==> src/rtl/ir_xmit.sv <==
// NEC infrared transmitter: serialises {address, command} or a repeat code into the mark/space envelope.
// Optional 38 kHz modulation of ir_led_o is enabled by defining IR_XMIT_CARRIER_EN.
module ir_xmit #(
    parameter int UNIT_CYC    = 15188,
    parameter int CARRIER_DIV = 711,
    parameter int CARRIER_HI  = 237,
    parameter int FRAME_UNITS = 192
) (
    input  logic        clk27,
    input  logic        reset,
    input  logic [15:0] code_i,
    input  logic        send_i,
    input  logic        repeat_i,
    output logic        busy_o,
    output logic        done_o,
    output logic        ir_env_o,
    output logic        ir_rx_o,
    output logic        ir_led_o
);

    localparam int              PW        = (UNIT_CYC > 1) ? $clog2(UNIT_CYC) : 1;
    localparam logic [PW-1:0]   PRE_LAST  = PW'(UNIT_CYC - 1);
    localparam logic [7:0]      SLOT_LAST = 8'(FRAME_UNITS - 1);

    // The gap must absorb the longest frame (121 units) and the slot counter is 8 bits wide.
    if (UNIT_CYC < 1 || FRAME_UNITS < 122 || FRAME_UNITS > 255 ||
        CARRIER_HI < 1 || CARRIER_HI >= CARRIER_DIV) begin : g_bad_cfg
        $error("ir_xmit: illegal parameter combination");
    end

    typedef enum logic [2:0] {
        IDLE       = 3'd0,
        LEAD_MARK  = 3'd1,
        LEAD_SPACE = 3'd2,
        BIT_MARK   = 3'd3,
        BIT_SPACE  = 3'd4,
        STOP_MARK  = 3'd5,
        GAP        = 3'd6
    } state_t;

    state_t         state_r;
    state_t         state_s;
    logic [PW-1:0]  pre_r;
    logic [4:0]     unit_cnt_r;
    logic [7:0]     slot_r;
    logic [5:0]     bit_r;
    logic [31:0]    shift_r;
    logic           rpt_r;
    logic           busy_r;
    logic           done_r;
    logic           env_r;
    logic           rx_r;
    logic           led_r;

    logic           unit_end_s;
    logic           last_unit_s;
    logic [4:0]     dur_s;
    logic           entry_s;
    logic           load_s;
    logic           done_s;
    logic           shift_s;
    logic           mark_s;

    assign unit_end_s  = (state_r != IDLE) && (pre_r == PRE_LAST);
    assign last_unit_s = unit_end_s && (unit_cnt_r == (dur_s - 5'd1));
    assign entry_s     = (state_s != state_r);
    assign shift_s     = (state_r == BIT_SPACE) && last_unit_s;
    assign mark_s      = (state_s == LEAD_MARK) || (state_s == BIT_MARK) || (state_s == STOP_MARK);

    // Length in units of the current timed state
    always_comb begin
        dur_s = 5'd1;
        case (state_r)
            LEAD_MARK:  dur_s = 5'd16;
            LEAD_SPACE: dur_s = rpt_r ? 5'd4 : 5'd8;
            BIT_MARK:   dur_s = 5'd1;
            BIT_SPACE:  dur_s = shift_r[0] ? 5'd3 : 5'd1;
            STOP_MARK:  dur_s = 5'd1;
            default:    dur_s = 5'd1;
        endcase
    end

    // Next-state logic; send_i wins over repeat_i, requests outside IDLE are dropped
    always_comb begin
        state_s = state_r;
        load_s  = 1'b0;
        done_s  = 1'b0;
        case (state_r)
            IDLE: begin
                if (send_i) begin
                    state_s = LEAD_MARK;
                    load_s  = 1'b1;
                end else if (repeat_i) begin
                    state_s = LEAD_MARK;
                end else begin
                    state_s = IDLE;
                end
            end
            LEAD_MARK: begin
                if (last_unit_s) state_s = LEAD_SPACE;
                else             state_s = LEAD_MARK;
            end
            LEAD_SPACE: begin
                if (last_unit_s) state_s = rpt_r ? STOP_MARK : BIT_MARK;
                else             state_s = LEAD_SPACE;
            end
            BIT_MARK: begin
                if (last_unit_s) state_s = BIT_SPACE;
                else             state_s = BIT_MARK;
            end
            BIT_SPACE: begin
                if (last_unit_s) state_s = (bit_r == 6'd31) ? STOP_MARK : BIT_MARK;
                else             state_s = BIT_SPACE;
            end
            STOP_MARK: begin
                if (last_unit_s) state_s = GAP;
                else             state_s = STOP_MARK;
            end
            GAP: begin
                if (unit_end_s && (slot_r == SLOT_LAST)) begin
                    state_s = IDLE;
                    done_s  = 1'b1;
                end else begin
                    state_s = GAP;
                end
            end
            default: state_s = IDLE;
        endcase
    end

    // State register
    always_ff @(posedge clk27) begin
        if (reset) state_r <= IDLE;
        else       state_r <= state_s;
    end

    // Unit prescaler, per-state unit count, slot count and bit shifter
    always_ff @(posedge clk27) begin
        if (reset) begin
            pre_r      <= PW'(0);
            unit_cnt_r <= 5'd0;
            slot_r     <= 8'd0;
            bit_r      <= 6'd0;
            shift_r    <= 32'd0;
            rpt_r      <= 1'b0;
        end else begin
            if (entry_s || unit_end_s || (state_r == IDLE)) pre_r <= PW'(0);
            else                                           pre_r <= pre_r + PW'(1);

            if (entry_s)         unit_cnt_r <= 5'd0;
            else if (unit_end_s) unit_cnt_r <= unit_cnt_r + 5'd1;
            else                 unit_cnt_r <= unit_cnt_r;

            if (state_s == IDLE) slot_r <= 8'd0;
            else if (unit_end_s) slot_r <= slot_r + 8'd1;
            else                 slot_r <= slot_r;

            if (state_r == IDLE) bit_r <= 6'd0;
            else if (shift_s)    bit_r <= bit_r + 6'd1;
            else                 bit_r <= bit_r;

            // LSB first on air: addr, ~addr, cmd, ~cmd
            if (load_s)       shift_r <= {~code_i[7:0], code_i[7:0], ~code_i[15:8], code_i[15:8]};
            else if (shift_s) shift_r <= {1'b0, shift_r[31:1]};
            else              shift_r <= shift_r;

            if (state_r == IDLE) rpt_r <= ~send_i;
            else                 rpt_r <= rpt_r;
        end
    end

`ifdef IR_XMIT_CARRIER_EN
    localparam int            CW    = (CARRIER_DIV > 1) ? $clog2(CARRIER_DIV) : 1;
    localparam logic [CW-1:0] CLAST = CW'(CARRIER_DIV - 1);
    localparam logic [CW-1:0] CHI   = CW'(CARRIER_HI);

    logic [CW-1:0] carr_r;
    logic [CW-1:0] carr_next_s;

    // Carrier phase restarts on every mark entry and idles at zero in spaces
    always_comb begin
        carr_next_s = CW'(0);
        if (mark_s && !entry_s) begin
            carr_next_s = (carr_r == CLAST) ? CW'(0) : (carr_r + CW'(1));
        end else begin
            carr_next_s = CW'(0);
        end
    end

    // Carrier counter and modulated LED drive
    always_ff @(posedge clk27) begin
        if (reset) begin
            carr_r <= CW'(0);
            led_r  <= 1'b0;
        end else begin
            carr_r <= carr_next_s;
            led_r  <= mark_s && (carr_next_s < CHI);
        end
    end
`else
    // Unmodulated LED drive mirrors the envelope
    always_ff @(posedge clk27) begin
        if (reset) led_r <= 1'b0;
        else       led_r <= mark_s;
    end
`endif

    // Registered status and envelope outputs
    always_ff @(posedge clk27) begin
        if (reset) begin
            busy_r <= 1'b0;
            done_r <= 1'b0;
            env_r  <= 1'b0;
            rx_r   <= 1'b1;
        end else begin
            busy_r <= (state_s != IDLE);
            done_r <= done_s;
            env_r  <= mark_s;
            rx_r   <= ~env_r;
        end
    end

    assign busy_o   = busy_r;
    assign done_o   = done_r;
    assign ir_env_o = env_r;
    assign ir_rx_o  = rx_r;
    assign ir_led_o = led_r;

endmodule

==> config.mk <==
export PLATFORM = asap7
export DESIGN_NAME = ir_xmit
export DESIGN_NICKNAME = d
export VERILOG_FILES = /design/src/rtl/ir_xmit.sv
export SDC_FILE = /design/constraint.sdc
export NUM_CORES = 1
export LEC_CHECK = 0
export BUFFER_PORTS_ARGS = -buffer_cell BUFx2_ASAP7_75t_R
export CAP_MARGIN = 20
export CORE_MARGIN = 2
export CORE_UTILIZATION = 30
export CORNER = TC
export DETAILED_ROUTE_END_ITERATION = 6
export PLACE_DENSITY_LB_ADDON = 0.05
export SLEW_MARGIN = 20
export SYNTH_ARGS = -nofsm -noshare
export SYNTH_HDL_FRONTEND = slang
export SYNTH_SLANG_ARGS = --single-unit
export TNS_END_PERCENT = 10
==> constraint.sdc <==
# times in ps, capacitances in fF
create_clock -name clk27 -period 445 [get_ports clk27]
set_input_delay 44.5 -clock clk27 [delete_from_list [all_inputs] [get_ports clk27]]
set_output_delay 44.5 -clock clk27 [all_outputs]
set_load 2 [all_outputs]
# [Yosys cells after proc, flatten, opt, wreduce, memory -nomap -nowiden]
# Cells that the tools add are included.
[op_classes] bitwise_logic=5 n_mux=19 eq_ne=14 n_reduce_logical=18 n_addsub=5
[ops] operator="32-bit two-way mux" count=2
[ops] operator="3-bit one-hot mux with 7 select lines" count=1
[ops] operator="3-bit two-way mux" count=6
[ops] operator="8-bit NOT" count=2
[ops] operator="5-bit one-hot mux with 3 select lines" count=1
[ops] operator="14-bit by 1-bit adder with 14-bit output (second input constant)" count=1
[ops] operator="14-bit == test (second input constant)" count=1
[ops] operator="3-bit == test (second input constant)" count=4
[ops] operator="2-bit OR reduction" count=5
[ops] operator="3-bit by 2-bit == test with 1-bit output (second input constant)" count=3
[ops] operator="8-bit by 1-bit adder with 8-bit output (second input constant)" count=1
[ops] operator="8-bit == test (second input constant)" count=1
[ops] operator="6-bit by 1-bit adder with 6-bit output (second input constant)" count=1
[ops] operator="3-bit by 1-bit == test with 1-bit output (second input constant)" count=2
[ops] operator="6-bit by 5-bit == test with 1-bit output (second input constant)" count=1
[ops] operator="3-bit logical NOT" count=2
[ops] operator="2-bit two-way mux" count=3
[ops] operator="3-bit nonzero test" count=2
[ops] operator="5-bit by 1-bit adder with 5-bit output (second input constant)" count=1
[ops] operator="5-bit == test" count=1
[ops] operator="1-bit two-way mux" count=5
[ops] operator="5-bit by 1-bit subtractor with 5-bit output (second input constant)" count=1
[ops] operator="1-bit logical AND" count=4
[ops] operator="1-bit logical OR" count=4
[ops] operator="other kinds (4)" count=6
[word_totals] wordCells=72 input_bits=20 regBits=73

# [Depth between registers and ports, before layout]
# Gate-level depths: netlist of the first run.
[logic_depth] word_depth=11 ltp_mapped=11

# [Worst setup path after synthesis of the first run]
# OpenSTA, ideal clock, no wires.
[synth_timing] path_kind="register to register" from="register pre_r[0]" to="register slot_r[3]" stages_incl_launch_ff=11 path_slack_ps=49.6 arrival_ps=375.2 synth_period_minus_slack_ps=395.4 required_time_ps=424.9 setup_time_ps=20.1 n_path_buf=2 cell_sequence="DFFHQNx1 > OR4x1 > OR5x1 > OR2x2 > BUFx6f > NOR2x2 > AND5x2 > AO211x2 > OA31x2 > BUFx6f > AND3x2"
[synth_between] elab_chain_cells=7 elab_cells_between_ends=13 classes_between="eq/ne: 1; mux: 7; reduce/logical: 5"
[synth_rtl] item="start, declared" line="43" rtl="logic [PW-1:0] pre_r;"
[synth_rtl] item="start signal, assigned" line="148" rtl="else pre_r <= pre_r + PW'(1);"
[synth_rtl] item="14-bit == test (*)" line="64" rtl="assign unit_end_s = (state_r != IDLE) && (pre_r == PRE_LAST);"
[synth_rtl] item="1-bit logical AND (*)" line="64"
[synth_rtl] item="1-bit logical AND, on equally long branches" line="65, 120"
[synth_rtl] item="2-bit two-way mux, or another cell as far along" line="100, 116"
[synth_rtl] item="3-bit one-hot mux with 7 select lines" line="88" rtl="case (state_r)"
[synth_rtl] item="3-bit logical NOT" line="154" rtl="if (state_s == IDLE) slot_r <= 8'd0;"
[synth_rtl] item="2-bit OR reduction (no source line)"
[synth_rtl] item="end signal, assigned" line="155" rtl="else if (unit_end_s) slot_r <= slot_r + 8'd1;"
[synth_rtl] item="end signal, assigned" line="156" rtl="else slot_r <= slot_r;"
[synth_rtl] item="end, declared" line="45" rtl="logic [7:0] slot_r;"
# Every way passes the cells marked *; elsewhere a longest branch is shown, timed or not.
# A chain may end at the register's enable or synchronous reset.

# [Final worst setup path of the first run]
[layout_timing] from="register state_r[2]" to="register slot_r[1]"
[layout_between] elab_chain_cells=9 elab_cells_between_ends=23 classes_between="add/sub: 1; eq/ne: 7; mux: 8; reduce/logical: 7"
[layout_rtl] item="start, declared" line="41" rtl="state_t state_r;"
[layout_rtl] item="start signal, assigned" line="134" rtl="else state_r <= state_s;"
[layout_rtl] item="3-bit == test, or another cell as far along" line="73, 88"
[layout_rtl] item="5-bit one-hot mux with 3 select lines" line="73" rtl="case (state_r)"
[layout_rtl] item="5-bit by 1-bit subtractor with 5-bit output" line="65" rtl="assign last_unit_s = unit_end_s && (unit_cnt_r == (dur_s - 5'd1));"
[layout_rtl] item="5-bit == test" line="65"
[layout_rtl] item="1-bit logical AND" line="65"
[layout_rtl] item="2-bit two-way mux, or another cell as far along" line="100, 116"
[layout_rtl] item="3-bit one-hot mux with 7 select lines" line="88"
[layout_rtl] item="3-bit logical NOT" line="154"
[layout_rtl] item="2-bit OR reduction (no source line)"
# Parallel ways exist; a longest one is shown, timed or not.

==> impl_metrics.json, run 1 <==
{
  "clk_latency_ps": 64,
  "syn-num-nets": 436,
  "setup_viol": 0,
  "finalSetupTns_ps": 0,
  "synth_top_area_share_pct": 38.5,
  "cts_root_buf": "BUFx4",
  "period_minus_slack_ps": 420,
  "hold_end": "shift_r[31]",
  "layout_common_cells": "72 x DFFHQNx1, 48 x NAND2x1, 38 x OA211x2",
  "hold_ws_ps": 9.91,
  "pin_count": 25,
  "finalHoldViolations": 0,
  "netlist_top_cells_area": "DFFHQNx1 39%, OA211x2 8.1%, NAND2x1 7.7%",
  "grt_pass1_vias": 3367,
  "crit_path_end_kind": "register",
  "cts_tree": "built",
  "die_area_sq_um": 306,
  "cp.arrival_ps": 471,
  "routed_wirelength_um": 1030,
  "synth.distinct_cells": 33,
  "mostFrequentLayoutCell": "DFFHQNx1",
  "overflow": 0,
  "wl_per_cell_um": 1.91,
  "yosys_warnings": 1,
  "finalNetCount": 457,
  "firstDrtPassIters": 3,
  "rr_worst_depth": 8,
  "route.detailed.drc": 0,
  "cts_buffer_depth": 2,
  "fmax_ghz": 2.38,
  "avgSynthCellArea_sq_um": 0.131,
  "placementRows": 49,
  "final_cell_area_sq_um": 59.5,
  "grt_pass1_wl_um": 1650,
  "ctsResizeCount": 0,
  "finalPower_uw": 357,
  "dp_hpwl_um": 688,
  "period_share_pct": 94.3,
  "cp_data_required_time_ps": 497,
  "cts_inserted_buffers": 9,
  "grt_usage_pct": 4.24,
  "routed-via-count": 3479,
  "status": "finished, final reports clean",
  "syn_area_sq_um": 54.5,
  "fill_cells": 870,
  "netlist_instances": 416,
  "ant_nets": 0,
  "placed_cell_area_sq_um": 58.0,
  "core_area_sq_um": 177,
  "gp_congestion": 0.524,
  "drt-initial-drc-count": 41,
  "drive_gt1_share_pct": 42.0,
  "clk_pin_slew_worst_paths_ps": 22,
  "htreeDepth": 3,
  "synth_top_area_cell": "DFFHQNx1",
  "max-vdd-ir-drop_uv": 1290,
  "min_path_cells": 3,
  "hold_class": "in2reg",
  "start_util_pct": 30.8,
  "rr_endpoint": "slot_r[1]",
  "r2r_setup_slack_ps": 25,
  "worstMarginPinSlew_ps": 95.5,
  "die_h_um": 17.5,
  "clkSinkCount": 72,
  "ys_ff_latch": 72,
  "critPathMaxFanout": 10,
  "power_leakage_nw": 54.8,
  "io_buffers": 24,
  "hold_start": "code_i[7]",
  "antenna_cells": 0,
  "seq_area_sq_um": 21.0,
  "cap_violations": 0,
  "die_w_um": 17.5,
  "yosysSeqAreaShare_pct": 38.5,
  "slew_viol_final": 0,
  "relSlewSlack_pct": 70.2,
  "critical_path_class": "reg2reg",
  "worstReg2RegStart": "state_r[2]",
  "area_delta_synth_final_pct": 9.14,
  "skew_ps": 4.57,
  "crit_path_start_kind": "register",
  "rsz0062_at_grt": "false",
  "grt_max_degree": 34,
  "multiInputGateArea_sq_um": 29.8,
  "power_density_nw_per_um2": 6000,
  "vias_per_cell": 6.45
}
## worst max-delay path, cell delays in order, from the launching register on
cell and delay, ps:
DFFHQNx1 85, AND3x1 36, OR5x1 57, OR2x2 44, NOR2x2 34, AND5x2 45, AO211x2 27, OA31x2 43
AND3x2 34
## layout make-up
class / instances / area share (%)
multi-input cells: 285 / 50.1
flip-flops and latches: 72 / 35.3
repair buffers: 37 / 5.02
well taps: 98 / 4.80
clock buffers: 15 / 2.43
inverters: 32 / 2.38
## worst max path at each step
stage | from | to | slack [ps]
floorplan | pre_r[0] | slot_r[3] | 50
global placement | ir_env_o | pre_r[9] | 29
detailed placement | state_r[1] | pre_r[5] | 23
CTS | state_r[1] | pre_r[5] | 25
global route | state_r[1] | pre_r[5] | 10
finish | state_r[2] | slot_r[1] | 25
## state kept, by name (all words and copies together) (netlist names)
register,flops
done_o,1
unit_cnt_r,5
ir_env_o,1
bit_r,6
shift_r,32
state_r,2
pre_r,14
busy_o,1
rpt_r,1
slot_r,8
ir_rx_o,1
## cell usage after synthesis (all sizes together)
master	number
DFFHQN	72
AND5	1
OR4	7
MAJ	1
XNOR2	5
OR2	8
AND2	21
BUF	27
OR3	16
AO211	1
NAND3	1
OA21	37
AOI21	1
OR5	6
OA31	1
OAI21	12
AO22	1
AOI211	1
INV	32
NOR2	24
AND4	1
AO21	1
AO31	1
AND3	40
OA211	38
NAND2	48
XOR2	12
## where the power goes
| part | switching, mW | leakage [nW] | internal [mW] |
|---|---|---|---|
| Sequential | 0.00348 | 15.9 | 0.197 |
| Clock | 0.0644 | 1.62 | 0.0532 |
| Combinational | 0.0194 | 37.3 | 0.0193 |
## repair_timing
item / in CTS / in global routing
hold endpoints to repair: 1 / 0
hold buffers: 1 / 0
setup buffers: 0 / 0
endpoints found under the setup margin: 0 / 0
## cell families after synthesis
family	Yosys count	share of synthesized area, %
compound gates	94	19.8
xor+xnor	17	5.00
fa+ha+maj	1	0.241
buf+inv	59	6.82
flops	72	38.5
simple gates	173	29.6
## layer usage
metal	up-vias	part of all wire [%]	GRT usage [%]	wire (um)
M4	25	4.4	1.52	45
M2	1903	46	9.82	474
M6	0	0	0	0
M1	1464	-	-	-
M5	0	3.8	1.63	39
M3	87	46	7.79	472
M7	-	0	0	0
## through the flow
stage | worst slack (ps) | cells | utilization, %
floorplan | 49.6 | 416 | -
global placement | 28.7 | 523 | 32.7
detailed placement | 23.2 | 523 | 32.7
CTS | 25.1 | 539 | 33.6
global route | 9.56 | 539 | 33.6
finish | 25.4 | 539 | 33.6
Power figures use the tool's default switching activity.
==> run 2, diff against run 1 <==
Settings changed: CORE_UTILIZATION 30 to 50.
Clock period 445 ps to 340 ps, I/O delays scaled along.
==> impl_metrics.json, run 2 (synthesis gave the netlist of run 1 again) <==
{
  "status": "finished, violations left",
  "violations": "negative setup slack",
  "io_buffers": 24,
  "placed_cell_area_sq_um": 61.3,
  "wl_m4_um": 51,
  "drt-initial-drc-count": 131,
  "skew_ps": 7.02,
  "power_leakage_nw": 67.7,
  "max-vdd-ir-drop_uv": 3730,
  "hold_class": "in2reg",
  "ant_nets": 0,
  "gp_congestion": 0.529,
  "area_delta_synth_final_pct": 20.7,
  "largest_reg_flops": 32,
  "relSlewSlack_pct": 74.9,
  "core_area_sq_um": 106,
  "pre_cts_ws_ps": -39.0,
  "die_h_um": 14.4,
  "period_minus_slack_ps": 375,
  "slew_viol_final": 0,
  "routed-via-count": 3880,
  "cts_tree": "built",
  "critical_path_class": "reg2reg",
  "finalHoldViolations": 0,
  "cp_data_required_time_ps": 404,
  "wirelength_m2_um": 401,
  "crit_path_start_kind": "register",
  "cap_violations": 0,
  "cts_inserted_buffers": 9,
  "regMostFlops": "shift_r",
  "vias_per_cell": 6.61,
  "rsz0062_at_grt": "true",
  "pin_count": 25,
  "power_density_nw_per_um2": 7460,
  "setup_viol": 67,
  "crit_path_end_kind": "register",
  "final_cell_area_sq_um": 65.8,
  "hold_ws_ps": 7.13,
  "route.detailed.drc": 0,
  "die_w_um": 14.4,
  "wl_per_cell_um": 1.66,
  "period_share_pct": 110,
  "placementRows": 38,
  "grt_pass1_vias": 3691,
  "cts_root_buf": "BUFx2",
  "cts_buffer_depth": 2,
  "overflow": 0,
  "fill_cells": 594,
  "cp.arrival_ps": 439,
  "routed_wirelength_um": 972,
  "start_util_pct": 51.3,
  "finalNetCount": 526,
  "grt_pass1_wl_um": 1630,
  "route.m3.wl_um": 477,
  "worstMarginPinSlew_ps": 80.2,
  "highest_layer": "M5",
  "htreeDepth": 3,
  "fmax_ghz": 2.67,
  "min_path_cells": 4,
  "die_area_sq_um": 209,
  "top_regs": "shift_r x32, pre_r x14, slot_r x8",
  "grt_max_degree": 33,
  "mostFrequentLayoutCell": "DFFHQNx1",
  "rr_worst_depth": 9,
  "critPathMaxFanout": 5,
  "firstDrtPassIters": 4,
  "clkSinkCount": 72,
  "grt_usage_pct": 5.80,
  "dp_hpwl_um": 671,
  "finalPower_uw": 491,
  "final.setup.worst_slack_ps": -34.8,
  "drive_gt1_share_pct": 51.1,
  "clk_pin_slew_worst_paths_ps": 35,
  "layout_common_cells": "72 x DFFHQNx1, 53 x BUFx3, 51 x BUFx2",
  "clk_latency_ps": 67,
  "antenna_cells": 0
}
==> run 2: cell count changes in the layout (fill, tap and decap cells not counted), sizes merged <==
cell,delta
BUF,+66
INV,+3
OA31,+1
==> run 2: layer usage <==
metal,track usage [%],vias to the layer above
M7,0,-
M6,0,0
M5,2.50,0
M4,1.59,36
M3,11.5,143
M2,12.6,2095
M1,-,1606
==> run 2: path summary, 6_finish.rpt <==
check / start / end / slack, ps
max: state_r[1] / slot_r[4] / -35
min: reset / done_o / 7
max reg2reg: state_r[1] / slot_r[4] / -35
min reg2reg: bit_r[5] / bit_r[5] / 69
==> run 2: area by class of cell <==
type	instances	area, sq um	area share, %
clock inverters	3	0.219	0.332
multi-input cells	286	30.4	46.1
flip-flops and latches	72	21.0	31.9
repair buffers	105	9.16	13.9
inverters	32	1.43	2.17
clock buffers	13	1.47	2.24
well taps	76	2.22	3.37
==> run 2: where the power goes <==
part / switching (mW) / leakage (nW) / internal (mW)
clock: 0.0894 / 2.07 / 0.0790
combinational: 0.0284 / 49.7 / 0.0332
sequential: 0.00403 / 15.9 / 0.257
total: 0.122 / 67.7 / 0.369
==> run 2: metrics by stage <==
stage	setup TNS, ps	utilization (%)	instances
2_1_floorplan	-2252	-	416
3_3_place_gp	-1282	57.6	543
3_5_place_dp	-1512	57.6	543
4_1_cts	-1246	61.4	584
5_1_grt	-2060	61.9	587
6_report	-1434	61.9	587
==> run 2: timing repair <==
action,CTS,global route
gates cloned,1,1
hold buffers,18,0
setup buffers,6,2
setup endpoints to repair,66,67
endpoints found under the hold margin,30,0
pin swaps,34,19
resized for setup,5,8
==> run 2: worst max-delay path, stage by stage, from the launching register on <==
cell and delay (ps):
DFFHQNx1 73, BUFx3 32, OR4x1 47, AND3x1 22
OA211x2 40, BUFx6f 26, AO22x2 26, OA211x2 43
OA31x2 34, AND3x4 28
==> run 3, diff against run 2 <==
Settings changed: CORE_MARGIN 2 to 1.5, HOLD_SLACK_MARGIN from default to 12.0, MAX_ROUTING_LAYER from default to M5.
==> impl_metrics.json, run 3 (synthesis gave the netlist of run 1 again) <==
{
  "violations": "negative setup slack",
  "finalNetCount": 567,
  "critical_path_class": "reg2reg",
  "mostFrequentLayoutCell": "BUFx2",
  "start_util_pct": 51.0,
  "seq_area_sq_um": 21.0,
  "critPathMaxFanout": 8,
  "die_area_sq_um": 181,
  "finalPower_uw": 537,
  "finalHoldViolations": 0,
  "clk_pin_slew_worst_paths_ps": 37,
  "period_share_pct": 110,
  "routed-via-count": 3976,
  "cts_tree": "built",
  "final_cell_area_sq_um": 69.4,
  "placed_cells": 551,
  "dp_hpwl_um": 658,
  "grt_pass1_wl_um": 1690,
  "period_minus_slack_ps": 373,
  "final.setup.worst_slack_ps": -33.2,
  "ant_nets": 0,
  "antenna_cells": 0,
  "fmax_ghz": 2.68,
  "io_buffers": 24,
  "pin_count": 25,
  "cts_root_buf": "BUFx2",
  "overflow": 0,
  "pre_cts_ws_ps": -38.9,
  "wl_m4_um": 71,
  "final_util_pct": 64.9,
  "top_regs": "shift_r x32, pre_r x14, slot_r x8",
  "core_area_sq_um": 107,
  "grt-busiest-layer": "M2",
  "grt_pass1_vias": 3755,
  "cp.arrival_ps": 428,
  "cp_data_required_time_ps": 395,
  "placementRows": 38,
  "area_delta_synth_final_pct": 27.4,
  "power_density_nw_per_um2": 7740,
  "layout_common_cells": "84 x BUFx2, 72 x DFFHQNx1, 58 x BUFx3",
  "route.detailed.drc": 0,
  "grt_usage_pct": 9.28,
  "crit_path_end_kind": "register",
  "vias_per_cell": 6.33,
  "cts_buffer_depth": 2,
  "cap_violations": 0,
  "power_leakage_nw": 72.7,
  "drt-initial-drc-count": 80,
  "die_h_um": 13.4,
  "placed_cell_area_sq_um": 62.1,
  "worstMarginPinSlew_ps": 85.3,
  "crit_path_start_kind": "register",
  "firstDrtPassIters": 4,
  "max-vdd-ir-drop_uv": 4420,
  "die_w_um": 13.4,
  "clk_latency_ps": 67,
  "relSlewSlack_pct": 73.4,
  "hold_class": "in2reg",
  "routed_wirelength_um": 1030,
  "r2r_setup_slack_ps": -33,
  "status": "finished, violations left",
  "fill_cells": 580,
  "use_m2_pct": 16.0,
  "regMostFlops": "shift_r",
  "skew_ps": 6.78,
  "hold_ws_ps": 18.0,
  "wirelength_m2_um": 423,
  "htreeDepth": 3,
  "grt_max_degree": 33,
  "route.m3.wl_um": 509,
  "drive_gt1_share_pct": 54.3,
  "wl_per_cell_um": 1.64,
  "finalSetupTns_ps": -1611,
  "m3_usage_pct": 14.2,
  "multiInputGateArea_sq_um": 30.2,
  "rsz0062_at_grt": "true",
  "cts_inserted_buffers": 9,
  "slew_viol_final": 0,
  "use_m4_pct": 2.79,
  "clkSinkCount": 72,
  "largest_reg_flops": 32,
  "gp_congestion": 0.529,
  "stdcell_count": 628,
  "setup_viol": 65
}
## run 3: cell types whose count changed in the layout (fill, tap and decap cells not counted), sizes merged
cell | previous run | this run
BUF | 118 | 161
INV | 35 | 33
## run 3: final timing paths
path,from,cells after the start,end
setup / recovery,state_r[1],12,bit_r[1]
hold reg to reg,pre_r[10],2,pre_r[11]
setup reg to reg,state_r[1],12,bit_r[1]
hold / removal,code_i[0],4,shift_r[16]
## run 3: routing by layer
metal / up-vias / part of all wire, %
M3: 154 / 50
M2: 2109 / 41
M5: 0 / 2.1
M6: 0 / 0
M1: 1688 / -
M4: 25 / 6.9
M7: - / 0
## run 3: timing repair
| item | 4_1_cts | 5_1_grt |
|---|---|---|
| setup buffers | 8 | 1 |
| hold buffers | 36 | 14 |
| pin swaps | 25 | 14 |
| cloned | 2 | 0 |
| gates resized for setup | 4 | 3 |
| endpoints found under the setup margin | 65 | 69 |
| endpoints found under the hold margin | 34 | 14 |
## run 3: cell type report
type	instances	area share (%)
clock inverters	1	0.105
inverters	32	2.04
clock buffers	15	3.04
repair buffers	146	17.9
multi-input cells	286	43.5
well taps	76	3.19
flip-flops and latches	72	30.2
## run 3: power by group
part           leakage [nW]  internal (mW)  switching (mW)
clock                  2.94          0.118          0.0903
sequential             15.9          0.257         0.00401
combinational          53.8         0.0378          0.0303
total                  72.7          0.413           0.125
## run 3: critical path: stages, from the launching register on
cell and delay, ps:
DFFHQNx1 75, BUFx6f 29, BUFx4f 18, MAJx2 25
OA21x2 17, OA211x2 34, NOR2x2 23, BUFx6f 23
NAND3x2 16, BUFx3 25, OR2x2 25, XOR2x2 32
AND2x2 19
